$ cat src/rtl/uart_imem_loader.sv
// Boot loader: parses A5 | N (LE32) | N LE words | sum8 frames popped from the UART RX FIFO
// and writes the words sequentially into instruction memory starting at BASE_ADDR.
module uart_imem_loader #(
  parameter logic [31:0] BASE_ADDR = 32'h0000_0000,
  parameter int unsigned MAX_WORDS = 16384,
  parameter int unsigned TIMEOUT   = 50_000_000
) (
  input  logic        clk,
  input  logic        Rst,
  input  logic        ld_en,
  input  logic        rx_data_present,
  input  logic [7:0]  uart_dout,
  output logic        rx_ren,
  output logic        imem_prog_ena,
  output logic        imem_en,
  output logic [31:0] imem_addr,
  output logic [31:0] imem_din,
  output logic        busy,
  output logic        done,
  output logic        err,
  output logic [2:0]  err_code
);
  localparam logic [7:0]    SYNC     = 8'hA5;
  localparam int unsigned   TW       = $clog2(TIMEOUT + 1);
  localparam logic [TW-1:0] TMO_LAST = TW'(TIMEOUT - 1);
  localparam logic [2:0]    E_NONE   = 3'd0;
  localparam logic [2:0]    E_LEN    = 3'd1;
  localparam logic [2:0]    E_TMO    = 3'd2;
  localparam logic [2:0]    E_SUM    = 3'd3;
  localparam logic [2:0]    E_ABORT  = 3'd4;

  typedef enum logic [2:0] {
    S_IDLE, S_LEN, S_DATA, S_WRITE, S_CHK, S_DONE, S_ERR
  } state_t;

  state_t        state_q, state_d;
  logic          rx_ren_q, rx_ren_d;
  logic [1:0]    bcnt_q, bcnt_d;
  logic [31:0]   len_q, len_d;
  logic [31:0]   word_q, word_d;
  logic [31:0]   idx_q, idx_d;
  logic [7:0]    csum_q, csum_d;
  logic [TW-1:0] tmo_q, tmo_d;
  logic          prog_q, prog_d;
  logic [31:0]   addr_q, addr_d;
  logic [31:0]   din_q, din_d;
  logic          busy_q, busy_d;
  logic          done_q, done_d;
  logic          err_q, err_d;
  logic [2:0]    code_q, code_d;

  logic          in_frame, counting, fail;
  logic [2:0]    fail_code;

  assign in_frame = (state_q == S_LEN) || (state_q == S_DATA) ||
                    (state_q == S_WRITE) || (state_q == S_CHK);
  assign counting = (state_q == S_LEN) || (state_q == S_DATA) || (state_q == S_CHK);

  // A cycle with rx_ren_q high is the cycle the FIFO head is consumed.
  always_comb begin
    state_d   = state_q;
    bcnt_d    = bcnt_q;
    len_d     = len_q;
    word_d    = word_q;
    idx_d     = idx_q;
    csum_d    = csum_q;
    tmo_d     = tmo_q;
    done_d    = done_q;
    err_d     = err_q;
    code_d    = code_q;
    fail      = 1'b0;
    fail_code = E_NONE;

    if (in_frame && !ld_en) begin
      fail      = 1'b1;
      fail_code = E_ABORT;
    end else begin
      if (rx_ren_q) begin
        tmo_d = TW'(1);
      end else if (counting) begin
        if (tmo_q == TMO_LAST) begin
          fail      = 1'b1;
          fail_code = E_TMO;
        end else begin
          tmo_d = tmo_q + TW'(1);
        end
      end

      unique case (state_q)
        S_IDLE: begin
          if (rx_ren_q && uart_dout == SYNC) begin
            state_d = S_LEN;
            bcnt_d  = 2'd0;
            len_d   = 32'd0;
            idx_d   = 32'd0;
            csum_d  = 8'd0;
            done_d  = 1'b0;
            err_d   = 1'b0;
            code_d  = E_NONE;
          end
        end
        S_LEN: begin
          if (rx_ren_q) begin
            len_d  = {uart_dout, len_q[31:8]};
            bcnt_d = bcnt_q + 2'd1;
            if (bcnt_q == 2'd3) begin
              if (len_d == 32'd0 || len_d > MAX_WORDS) begin
                fail      = 1'b1;
                fail_code = E_LEN;
              end else begin
                state_d = S_DATA;
              end
            end
          end
        end
        S_DATA: begin
          if (rx_ren_q) begin
            word_d = {uart_dout, word_q[31:8]};
            csum_d = csum_q + uart_dout;
            bcnt_d = bcnt_q + 2'd1;
            if (bcnt_q == 2'd3) state_d = S_WRITE;
          end
        end
        S_WRITE: begin
          idx_d   = idx_q + 32'd1;
          state_d = (idx_d == len_q) ? S_CHK : S_DATA;
        end
        S_CHK: begin
          if (rx_ren_q) begin
            if (uart_dout == csum_q) begin
              state_d = S_DONE;
              done_d  = 1'b1;
            end else begin
              fail      = 1'b1;
              fail_code = E_SUM;
            end
          end
        end
        S_DONE, S_ERR: state_d = S_IDLE;
        default:       state_d = S_IDLE;
      endcase
    end

    if (fail) begin
      state_d = S_ERR;
      err_d   = 1'b1;
      code_d  = fail_code;
    end
  end

  // Outputs are registered from the next state, so they line up with state residency.
  always_comb begin
    prog_d   = (state_d == S_WRITE);
    addr_d   = addr_q;
    din_d    = din_q;
    if (prog_d) begin
      addr_d = BASE_ADDR + (idx_d << 2);
      din_d  = word_d;
    end
    busy_d   = (state_d == S_LEN) || (state_d == S_DATA) ||
               (state_d == S_WRITE) || (state_d == S_CHK);
    rx_ren_d = !rx_ren_q && ld_en && rx_data_present &&
               ((state_d == S_IDLE) || (state_d == S_LEN) ||
                (state_d == S_DATA) || (state_d == S_CHK));
  end

  always_ff @(posedge clk or posedge Rst) begin
    if (Rst) begin
      state_q  <= S_IDLE;
      rx_ren_q <= 1'b0;
      bcnt_q   <= 2'd0;
      len_q    <= 32'd0;
      word_q   <= 32'd0;
      idx_q    <= 32'd0;
      csum_q   <= 8'd0;
      tmo_q    <= '0;
      prog_q   <= 1'b0;
      addr_q   <= 32'd0;
      din_q    <= 32'd0;
      busy_q   <= 1'b0;
      done_q   <= 1'b0;
      err_q    <= 1'b0;
      code_q   <= E_NONE;
    end else begin
      state_q  <= state_d;
      rx_ren_q <= rx_ren_d;
      bcnt_q   <= bcnt_d;
      len_q    <= len_d;
      word_q   <= word_d;
      idx_q    <= idx_d;
      csum_q   <= csum_d;
      tmo_q    <= tmo_d;
      prog_q   <= prog_d;
      addr_q   <= addr_d;
      din_q    <= din_d;
      busy_q   <= busy_d;
      done_q   <= done_d;
      err_q    <= err_d;
      code_q   <= code_d;
    end
  end

  assign rx_ren        = rx_ren_q;
  assign imem_prog_ena = prog_q;
  assign imem_en       = prog_q;
  assign imem_addr     = addr_q;
  assign imem_din      = din_q;
  assign busy          = busy_q;
  assign done          = done_q;
  assign err           = err_q;
  assign err_code      = code_q;

endmodule

$ cat config.mk
export PLATFORM = ihp-sg13g2
export DESIGN_NAME = uart_imem_loader
export DESIGN_NICKNAME = d
export VERILOG_FILES = /design/src/rtl/uart_imem_loader.sv
export SDC_FILE = /design/constraint.sdc
export NUM_CORES = 1
export LEC_CHECK = 0
export ABC_AREA = 1
export BUFFER_PORTS_ARGS = -buffer_cell sg13g2_buf_2
export CORE_MARGIN = 20
export CORE_UTILIZATION = 60
export DETAILED_ROUTE_END_ITERATION = 10
export PLACE_DENSITY = 0.82
export SLEW_MARGIN = 30
export SYNTH_ARGS = -nofsm -noshare
export SYNTH_HDL_FRONTEND = slang
export SYNTH_SLANG_ARGS = --single-unit
$ cat constraint.sdc
create_clock -name clk -period 10.8 [get_ports clk]
set_input_delay 1.62 -clock clk [delete_from_list [all_inputs] [get_ports clk]]
set_output_delay 1.62 -clock clk [all_outputs]
set_load 0.03 [all_outputs]
==> results by stage, run 1 <==
Synth:
- After synthesis, the cell types taking the most area are dfrbpq_1 (53%), nand2_1 (8.8%), nand3_1 (7.1%).
- The sequential-to-total area share from yosys stat is 0.533.
- The count of distinct cell types in the synthesized netlist is 31.
- In this run, synthesis produced a sequential element count of 205.
- The library cell with the largest summed area after synthesis is dfrbpq_1.
- The instance count of the mapped netlist is 1209.
- After synthesis the cells add up to 18800 µm².
- Of the post-synthesis cell area, the dominant cell type holds 0.533.
- For this run, the number of Yosys warnings is 1.
- The average instance area after synthesis is 15.6 µm².

Timing:
- For this run, the top clock speed supported by timing is 249 MHz.
- In this run the tightest slew margin relative to its limit is 0.848.
- The final number of setup-violating endpoints is 0.
- The final number of hold-violating endpoints was 0.
- The number of max-fanout violations in the final report is 0.
- The shortest period the worst path allows is 4.01 ns.
- The clock arrives with 0.0112 ns of skew.
- At the pin with the least slew margin, the transition time is 0.381 ns.
- The worst path meets setup with 6.79 ns of slack.
- The max-slew violation count came to 0.
- The final critical-path share of the clock period is 0.372.
- Setup repair after global routing left no endpoint under its margin.
- After routing, the total negative slack on setup checks comes to 0 ns.
- Across all hold checks on the routed design, the worst slack comes to 0.284 ns.

Clock tree:
- The number of sinks driven by the clock tree is 205.
- The hold buffer count at CTS is 0.
- Gates resized during post-CTS repair numbered 0.
- The number of setup buffers added after CTS is 0.
- The library cell used as clock root buffer is buf_8.
- The clock tree buffer depth is 3.
- The total number of H-tree levels is 2.
- Clock latency on the worst-skew pair, taken at its later pin, is 0.30 ns.
- TritonCTS built the clock tree.
- Counting the buffers created by CTS gives 31.
- The clock-pin slew of the registers on the worst-case setup and hold paths is 0.03 ns.

Route:
- In the detailed route, the total length drawn on Metal3 is 15.4 mm.
- The total via count in the routed design is 8452.
- The number of optimization iterations in the first detailed-route pass is 4.
- After detailed routing, the number of remaining DRC violations is 0.
- The routed via count divided by cell count is 6.19.
- Summed over all nets, wire length on Metal4 after detailed routing comes to 1.04 mm.
- The average detailed-routed wire length per instance is 24.9 µm.
- The routed design has 34.0 mm of wire.
- The DRC marker count from the first detailed-route iteration is 440.
- In the final routing, the length of wire on Metal2 measures 17.6 mm.
- The final antenna-violating net count is 0.

Hold path:
- The start point of the worst min-delay path is imem_din[5].
- The min-delay analysis places its worst path in the category reg2reg.

Floorplanning:
- The number of ports placed on the die boundary is 85.
- The starting utilization of the core area is 0.613.
- The horizontal extent of the die is 217 µm.
- The number of placement rows is 46.
- The die covers 47200 µm².
- The number of tapcells is 0.
- The die is 217 µm tall.
- The total area inside the core boundary comes to 30700 µm².

Setup path:
- The required arrival time at the worst endpoint is 10.98 ns.
- Traced cell by cell, the critical path runs through nand2_1, nor3_2, nand4_1, nor3_2, nand4_1, nor3_1, nand4_1, nor3_2, nand3_1, nand2_1, nand2_1, nor2_1, nor2_1, nor2b_1, nand3_1, nand2_2, nand2_2, buf_1, buf_1, buf_1, buf_1, buf_1, nand3_1, nand2_1.
- The critical path class is reg2reg.
- Among all stages on the critical path, the largest delay is contributed by nand4_1.
- The arrival time of data at the critical path endpoint is 4.19 ns.
- The highest fanout seen on the critical path is 8.
- The launching instance or port of the critical path is idx_q[0].
- For this run, the slowest stage of the critical path takes 0.37 ns.
- The critical path capture point type is a flop.
- The most common cell type on the critical path is buf_1.
- STA classifies the critical path startpoint as a flop.
- The startpoint identified for the worst register-to-register timing path is idx_q[0].
- Grouping stages by cell kind, the critical path spends the most delay in simple AND/OR/NAND/NOR gates.
- The number of buffers and inverters on the critical path is 5.

Final layout:
- The fraction of layout instances using a drive strength above 1 is 0.138.
- The area growth from synthesis to final layout is 11.3%.
- With fillers left out, the area of the finished cells amounts to 21000 µm².
- The footprint of the flip-flops and latches is 10000 µm².
- The net count of the finished layout is 1376.
- The filler cells instantiated in the layout total 1492.
- The utilization after layout is 0.683.
- The count of antenna diodes in the layout is 0.
- The number of standard cells in the final layout excluding fillers is 1365.
- The multi-input combinational cells in the finished layout cover a total of 7350 µm².

Global route:
- The remaining global-route overflow is 0.
- Across every metal layer, demand over resource in global routing totals 0.0950.
- The initial antenna violation count was 0.
- The via count of the first global-routing pass was 8543.
- The first global-routing pass estimated 54.6 mm of wire.
- The maximum number of pins on one net before global-route repair is 9.

Pwr:
- The leakage power total is 728 nW.
- IR analysis of the VDD net gives a maximum drop of 2980 µV.
- The completed layout was analyzed and its total power is 2.36 mW.
- For this design the ratio of total power to cell area is 112 nW/µm².

Job:
- The tool flagged a number of max-cap violations equal to 0.

Placed design:
- The placer congestion estimate is 0.525.
- The post-detailed-placement cell area is 19600 µm².
- Before CTS, the worst setup slack after placement is 6.71 ns.
- The number of cells in the design after placement is 1331.
- The port buffer count is 82.
- Once detailed placement completed, the half-perimeter wirelength came to 26.5 mm.

Run status:
- The run finished with clean final reports.
[worst min-delay path, cell delays in order, from the launching register on]
cell and delay, ns:
dfrbpq_1 0.18, nand2_2 0.04, nand2_1 0.04
[synth_stat cells]
master / n
buf_2: 7
a221oi_1: 1
nor3_1: 42
or2_1: 1
nor2_1: 93
and2_1: 3
xnor2_1: 20
a22oi_1: 1
buf_4: 1
nand2_2: 64
inv_1: 129
a21o_1: 4
nor4_1: 12
nand2_1: 228
nor3_2: 7
buf_16: 7
nor2_2: 1
nor2b_1: 9
a21oi_1: 28
nand3_1: 148
o21ai_1: 98
nand2b_1: 14
buf_1: 40
tielo: 1
nand3b_1: 2
and3_1: 1
xor2_1: 11
buf_8: 2
nand4_1: 18
mux2_1: 11
dfrbpq_1: 205
[final timing paths]
| path | to | slack [ns] | cells after the start |
|---|---|---|---|
| worst max-delay path | imem_din[10] | 6.79 | 24 |
| worst min-delay path | imem_din[5] | 0.28 | 2 |
| worst max register to register | imem_din[10] | 6.79 | 24 |
| worst min register to register | imem_din[5] | 0.28 | 2 |
| max in group asynchronous | idx_q[7] | 7.81 | 8 |
| min in group asynchronous | imem_din[27] | 1.59 | 2 |
[layer usage]
layer	share of wire	global-route usage	up-vias
Metal1	-	-	4408
Metal2	0.52	0.232	3864
Metal3	0.45	0.155	177
Metal4	0.031	0.000373	3
Metal5	0.00047	0	-
[placed cells by master, fill, tap and decap left out, types with 2 or more instances in the layout]
cell | Yosys | routed
nand2_1 | 228 | 228
dfrbpq_1 | 205 | 205
nand3_1 | 148 | 148
inv_1 | 129 | 129
o21ai_1 | 98 | 98
buf_1 | 40 | 96
nor2_1 | 93 | 93
buf_2 | 7 | 82
nand2_2 | 64 | 64
nor3_1 | 42 | 42
a21oi_1 | 28 | 28
buf_16 | 7 | 28
xnor2_1 | 20 | 20
nand4_1 | 18 | 18
nand2b_1 | 14 | 14
nor4_1 | 12 | 12
xor2_1 | 11 | 11
mux2_1 | 11 | 11
nor2b_1 | 9 | 9
nor3_2 | 7 | 7
buf_8 | 2 | 6
a21o_1 | 4 | 4
and2_1 | 3 | 3
nand3b_1 | 2 | 2
tielo | 1 | 2
[cells by family after synthesis]
logic type | share of synthesized area
mux | 0.0106
other cells | 0.000385
simple gates | 0.291
buf+inv | 0.0762
xor+xnor | 0.0239
flops | 0.533
compound gates | 0.0647
[report_power, final]
part | total (mW) | internal, mW | switching, mW
sequential | 1.28 | 1.23 | 0.0552
combinational | 0.442 | 0.139 | 0.302
clock | 0.630 | 0.415 | 0.215
[state kept, by name, summed over array words and instances (netlist names), 8 cells and up]
signal and cells:
imem_addr 30, imem_din 32, len_q 32, idx_q 32, tmo_q 26, word_q 32
csum_q 8
[cell type report]
class,count,share of cell area
sequential,205,0.479
inverter,129,0.0335
multi-input combinational,817,0.351
timing repair buffer,178,0.0687
tie,2,0.000692
clock buffer,34,0.0673
Note: power is estimated with default switching activity, not from simulation.
==> run 2: changes to the inputs <==
ABC_AREA = 0   (was 1)
CORE_UTILIZATION = 54   (was 60)
PLACE_DENSITY = 0.78   (was 0.82)
clock period = 3.59 ns   (was 10.8 ns; I/O delays follow)
==> results by stage, run 2 <==
Job:
- Across the run, the number of max-cap violations was 0.

Route:
- The routed via count divided by cell count is 6.58.
- After detailed routing, the total wire length is 34.8 mm.
- Dividing the detail-routed wire length by the instance count gives 27.7 µm.
- The pre-antenna-repair detailed-routing pass consisted of 5 iterations.
- The DRC marker count from the first detailed-route iteration is 404.
- The final antenna-violating net count is 0.
- The total via count in the routed design is 8261.
- In the routed design, unresolved DRC markers number 0.

Timing:
- The number of max-fanout violations in the final report was 0.
- The max-slew violation count is 0.
- The highest attainable clock frequency is 396 MHz.
- Summed over all failing endpoints, the final setup total negative slack is 0 ns.
- The shortest period the worst path allows is 2.52 ns.
- Of the available clock period, the critical path in the final layout requires 0.703.
- Setup repair after global routing left no endpoint under its margin.
- The setup slack after layout is 1.07 ns.
- The final number of hold-violating endpoints is 0.
- Between clock sinks in the finished design, the worst skew comes to 0.00957 ns.
- At the pin with the least slew margin, the transition time is 0.454 ns.
- The worst max-slew margin expressed relative to the limit is 0.819.
- Setup violations remaining at the end of the flow were counted as 0.

Floorplanning:
- The die is 232 µm tall.
- The floorplan step defined a die boundary enclosing 53700 µm².
- The area of the placeable core is 36200 µm².
- The floorplan has 50 rows.
- In this run the count of I/O pins placed on the die edge is 85.
- The initial utilization of the core area, before any placement, comes to 0.549.
- Measured along the x axis, the die boundary spans 232 µm.
- The number of tapcells is 0.

Clock tree:
- The root buffer cell chosen for the clock tree is buf_8.
- The total number of H-tree levels is 2.
- Gates resized during post-CTS repair numbered 0.
- The clock-pin slew of the registers on the worst-case setup and hold paths is 0.03 ns.
- In this run the post-CTS setup repair buffer count came out at 0.
- The clock tree from TritonCTS is done.
- The tree built by TritonCTS fans out to 205 sinks.
- The clock reaches the later pin of the worst-skew pair after 0.30 ns.
- The number of hold buffers added after CTS was 0.
- The clock tree buffer depth is 3.
- The number of clock buffers inserted by TritonCTS is 31.

Hold path:
- The kind of path behind the tightest hold check is reg2reg.
- Along the worst hold path, the cell count comes to 2.

Setup path:
- The worst setup path is captured at a flop.
- The required arrival time at the worst endpoint is 3.77 ns.
- Of all nets on the critical path, the largest fanout is 8.
- By startpoint and endpoint, the worst setup path is classified as in2reg.
- The arrival time of data at the critical path endpoint is 2.70 ns.
- The worst setup path is launched from a primary input.
- Counting cells, the worst reg-to-reg path comes to 8.

Global route:
- The via count of the first global-routing pass is 8319.
- The initial antenna violation count is 0.
- The maximum number of pins on one net before global-route repair is 9.
- The overall routing resource usage is 0.0832.
- The wire length of the first global-routing pass is 54.7 mm.
- For this run the aggregate overflow at the end of global routing stands at 0.

Pwr:
- The analysis attributes to cell leakage a power of 1030 nW.
- The completed layout was analyzed and its total power is 6.26 mW.
- Dividing total power by cell area gives a power density of 287 nW/µm².
- The worst-case IR drop observed on VDD is 9610 µV.

Synth:
- The sequential-to-total area share from yosys stat is 0.506.
- The top cell type's share of synthesized area is 0.506.
- Counting every instance in the synthesized netlist gives 1142.
- Sorting the synthesized cells by area gives the leading types as dfrbpq_1 (51%), mux2_1 (8.8%), o21ai_1 (5.2%).
- In the synthesized netlist, the cells that appear most often are dfrbpq_1 (205), nand2_1 (133), o21ai_1 (113), mux2_1 (96), nor2_1 (77).
- The total number of yosys warnings is 1.
- The main flop type after synthesis is dfrbpq_1.
- The library cell with the largest summed area after synthesis is dfrbpq_1.
- The post-synthesis cell area is 19900 µm².
- The count of state elements after synthesis is 205.
- By instance count, the leading cell after synthesis is dfrbpq_1.
- The number of different library cells used by synthesis comes to 35.
- The average instance area after synthesis is 17.4 µm².

Final layout:
- The most common cell after layout, fill and taps aside is dfrbpq_1.
- Measured on the finished design, the core utilization comes to 0.602.
- The number of nets in the finished design is 1267.
- Relative to the synthesized area, the layout overhead comes to 9.71%.
- The number of filler instances in the final layout is 1819.
- Leaving out fill and tap cells, the most frequent cells in the layout are dfrbpq_1 (205), nand2_1 (133), o21ai_1 (113), buf_1 (97), mux2_1 (96).
- The count of antenna diodes in the layout is 0.
- Of the cells placed in the final design, the portion with a size suffix greater than 1 is 0.104.

Placed design:
- Detailed placement finished with a half-perimeter wire length of 26.8 mm.
- The port buffer count is 82.
- The placer congestion estimate is 0.509.
- The worst slack after detailed placement is 0.724 ns.

Run status:
- The run finished with clean final reports.
[run 2: changes by cell type after synthesis, moves of 17 or more]
cell	change
nand3_1	-111
nand2_1	-95
inv_1	-93
mux2_1	+85
nand2_2	-62
xor2_1	+32
buf_1	+22
nor3_1	-19
and2_1	+17
[run 2: final timing paths]
kind / to / startpoint / slack (ns)
setup reg to reg: state_q[1] / idx_q[2] / 1.21
min in group asynchronous: rx_ren / Rst / 0.56
hold reg to reg: done / done / 0.29
setup / recovery: imem_din[16] / uart_dout[6] / 1.07
hold / removal: done / done / 0.29
max in group asynchronous: idx_q[6] / Rst / 2.12
[run 2: through the flow]
| stage | area, µm² | instances | hold slack, ns |
|---|---|---|---|
| floorplan | 19900 | 1143 | 0.272 |
| finish | 21800 | 1256 | 0.291 |
| global placement | 20400 | 1222 | 0.277 |
| CTS | 21800 | 1256 | 0.295 |
| global route | 21800 | 1256 | 0.305 |
| detailed placement | 20400 | 1222 | 0.288 |
[run 2: cells by family (layout without fill, tap and decap cells)]
logic type      after synthesis  count (layout)  synth area share
other cells                   1               2          0.000366
buf+inv                     141             254            0.0594
flops                       205             205             0.506
simple gates                434             434             0.198
xor+xnor                     76              76            0.0556
mux                          96              96            0.0877
compound gates              189             189            0.0932
[run 2: power by group]
part           internal, mW  total [mW]  switching [mW]
Clock                  1.25        1.89           0.645
Sequential             3.45        3.58           0.127
Combinational         0.313       0.788           0.474
[run 2: per-layer routing]
metal | vias to the layer above | global-route usage | wire, µm
Metal3 | 160 | 0.134 | 15800
Metal2 | 3793 | 0.205 | 18100
Metal5 | - | 0 | 3
Metal4 | 2 | 0.00105 | 901
Metal1 | 4306 | - | -
[run 2: area by class of cell]
type	instances	area, µm²	area share
multi-input cells	795	8630	0.396
inverters	37	205	0.00941
flip-flops and latches	205	10000	0.461
clock buffers	34	1410	0.0648
tie cells	2	14.5	0.000666
repair buffers	183	1480	0.0681
[run 2: critical path, stage by stage]
cell	delay, ns
buf_2	0.08
buf_1	0.14
xor2_1	0.13
nor4_1	0.21
a21oi_1	0.18
nor3_1	0.22
nor2b_2	0.19
nand2_1	0.39
buf_2	0.24
buf_1	0.20
mux2_1	0.17
==> run 3: changes to the inputs <==
ABC_AREA = 1   (was 0)
clock period = 2.22 ns   (was 3.59 ns; I/O delays follow)
==> results by stage, run 3 (synthesized netlist as in run 1, its figures left out) <==
Run status:
- The run finished, with violations left.
- The checks that failed: setup timing.

Clock tree:
- The clock network latency to the later pin of the worst-skew pair is 0.30 ns.
- The number of clock buffers inserted by TritonCTS is 31.
- Hold repair after CTS inserted 0 buffers.
- The clock tree from TritonCTS is done.
- For this design, the sink count on the clock tree is 205.
- The clock passes through at most 3 buffers.
- The clock-pin slew of the registers on the worst-case setup and hold paths is 0.03 ns.
- Clock tree synthesis selected as its root buffer the cell buf_8.
- The H-tree was split into 2 levels.

Route:
- The total via count in the routed design is 9375.
- The DRC marker count from the first detailed-route iteration is 575.
- The routed via count divided by cell count is 6.02.
- The detail route stage leaves a number of antenna-violating nets equal to 0.
- The number of remaining DRC errors is 0.
- The Metal3 wire length is 16.2 mm.
- Detailed routing placed a total of 1.77 mm of wire on Metal4.
- The first TritonRoute pass finished after 4 iterations.
- The sum of routed wire length over all layers is 38.2 mm.
- After detailed routing, the average wire length per cell comes to 24.5 µm.
- For this block, wires on Metal2 add up to 20.2 mm.

Global route:
- Global routing finished with a remaining overflow of 0.
- The initial antenna violation count is 0.
- The overall routing resource usage is 0.0955.
- The via count of the first global-routing pass came to 9280.
- Entering global routing, the biggest net connects 9 pins.
- The wire length of the first global-routing pass is 59.4 mm.

Floorplanning:
- For this configuration, the core starts out at a cell density of 0.558.
- The die covers 51400 µm².
- In this run the core area contains 48 standard-cell rows.
- The area of the placeable core is 33800 µm².
- The number of ports placed on the die boundary is 85.
- For this floorplan the total number of well-tap instances is 0.
- The die boundary height is 227 µm.
- The horizontal extent of the die is 227 µm.

Setup path:
- On the critical path the largest part of the delay comes from buffers and inverters.
- Among all stages on the critical path, the largest delay is contributed by dfrbpq_2.
- The worst setup path is of the reg2reg kind.
- The startpoint type of the worst setup path is a flop.
- The highest fanout seen on the critical path is 3.
- Together, buffers and inverters on the worst path number 17.
- At the worst endpoint, the arrival time is 3.07 ns.
- In this design, the stage delay of the slowest critical-path cell is 0.20 ns.
- By instance count, the cell type seen most on the critical path is buf_1.
- For the worst setup path, the data required time is 2.40 ns.
- The critical path capture point type is a flop.

Timing:
- The shortest period the worst path allows is 2.89 ns.
- The highest attainable clock frequency is 346 MHz.
- The number of max-fanout violations in the final report came to 0.
- In the finished design, the share of the clock period the worst path needs comes to 1.30.
- The worst pin sits at a relative slew slack of 0.899.
- Setup violations remaining at the end of the flow were counted as 68.
- The setup skew after layout is 0.0125 ns.
- The setup slack after layout is -0.673 ns.
- Setup repair after global routing could not meet its margin everywhere.
- Hold is met by 0.221 ns.
- The final number of hold-violating endpoints is 0.
- The pin slew with the least headroom to its limit is 0.253 ns.
- The max-slew violation count is 0.

Pwr:
- The power density normalized to cell area is 514 nW/µm².
- The worst supply voltage drop on vdd is 8920 µV.
- Total power for the finished layout comes to 12.1 mW.
- The leakage power total is 814 nW.

Placed design:
- The port buffer count is 82.
- After detailed placement, the total cell area comes to 20900 µm².
- The placer congestion estimate is 0.496.
- Once placement completed, the tool counted placed cells totaling 1474.
- The half-perimeter wire length after detailed placement is 28.2 mm.

Final layout:
- The number of nets in the finished design is 1568.
- Of the cells placed in the final design, the portion with a size suffix greater than 1 is 0.212.
- Leaving out fill and tap cells, the most frequent cell in the layout is buf_1.
- 0 antenna diodes ended up in the layout.
- From synthesis to final layout, the design area changed by 25.0%.
- The library cells used most frequently in the layout, excluding fill and tap cells, are buf_1 (230), dfrbpq_1 (202), nand2_1 (169), nand3_1 (148), inv_1 (124).
- The filler cells instantiated in the layout total 1546.
- The number of standard cells in the final layout excluding fillers is 1557.
- The summed area of non-filler cells in the final layout is 23500 µm².

Job:
- The number of maximum-capacitance violations is 0.

Hold path:
- The min-delay analysis places its worst path in the category in2reg.
[run 3: per-stage QoR]
stage           util  TNS [ns]  setup WS [ns]
6_report       0.697    -38.69         -0.673
3_5_place_dp   0.619    -33.43         -0.561
5_1_grt        0.697    -54.85         -0.848
3_3_place_gp   0.619    -29.67         -0.491
2_1_floorplan      -    -20.33         -0.322
4_1_cts        0.685    -30.54         -0.490
[run 3: power by group]
group          internal (mW)  switching (mW)
Combinational           1.15            1.63
Clock                   2.02            1.05
Sequential              5.98           0.266
Total                   9.15            2.95
[run 3: cell type report]
type	count	area (µm²)	share of cell area
Clock buffer	34	1410	0.0600
Inverter	129	719	0.0305
Multi-Input combinational cell	817	7650	0.325
Sequential cell	205	10000	0.427
Tie cell	2	14.5	0.000617
Timing Repair Buffer	370	3700	0.157
[run 3: final timing paths]
path                                end  cells after the start   startpoint  slack [ns]
hold / removal                   rx_ren                      3        ld_en        0.22
max in group asynchronous   imem_din[8]                      5          Rst        1.21
setup / recovery              idx_q[26]                     29     idx_q[1]       -0.67
setup reg to reg              idx_q[26]                     29     idx_q[1]       -0.67
min in group asynchronous  imem_din[31]                      3          Rst        0.43
hold reg to reg             imem_din[4]                      2  imem_din[4]        0.28
[run 3: repair_timing]
| action | 4_1_cts | 5_1_grt |
|---|---|---|
| endpoints found under the setup margin | 68 | 85 |
| gates resized for setup | 69 | 62 |
| pin swaps | 17 | 28 |
| gates cloned | 0 | 0 |
| setup buffers | 38 | 17 |
[run 3: worst reg2reg max path, delay by kind of cell, from the launching register on]
kind / cells / stage delay, ns
and+or+nand+nor: 11 / 1.18
buffers and inverters: 17 / 1.27
AOI/OAI and AO/OA: 1 / 0.13
DFF: 1 / 0.20
[run 3: routing by layer]
metal   vias to the layer above  GRT usage  part of all wire
Metal1                     4793          -                 -
Metal2                     4294      0.243              0.53
Metal3                      288      0.147              0.42
Metal4                        0    0.00214             0.046
Metal5                        -          0                 0
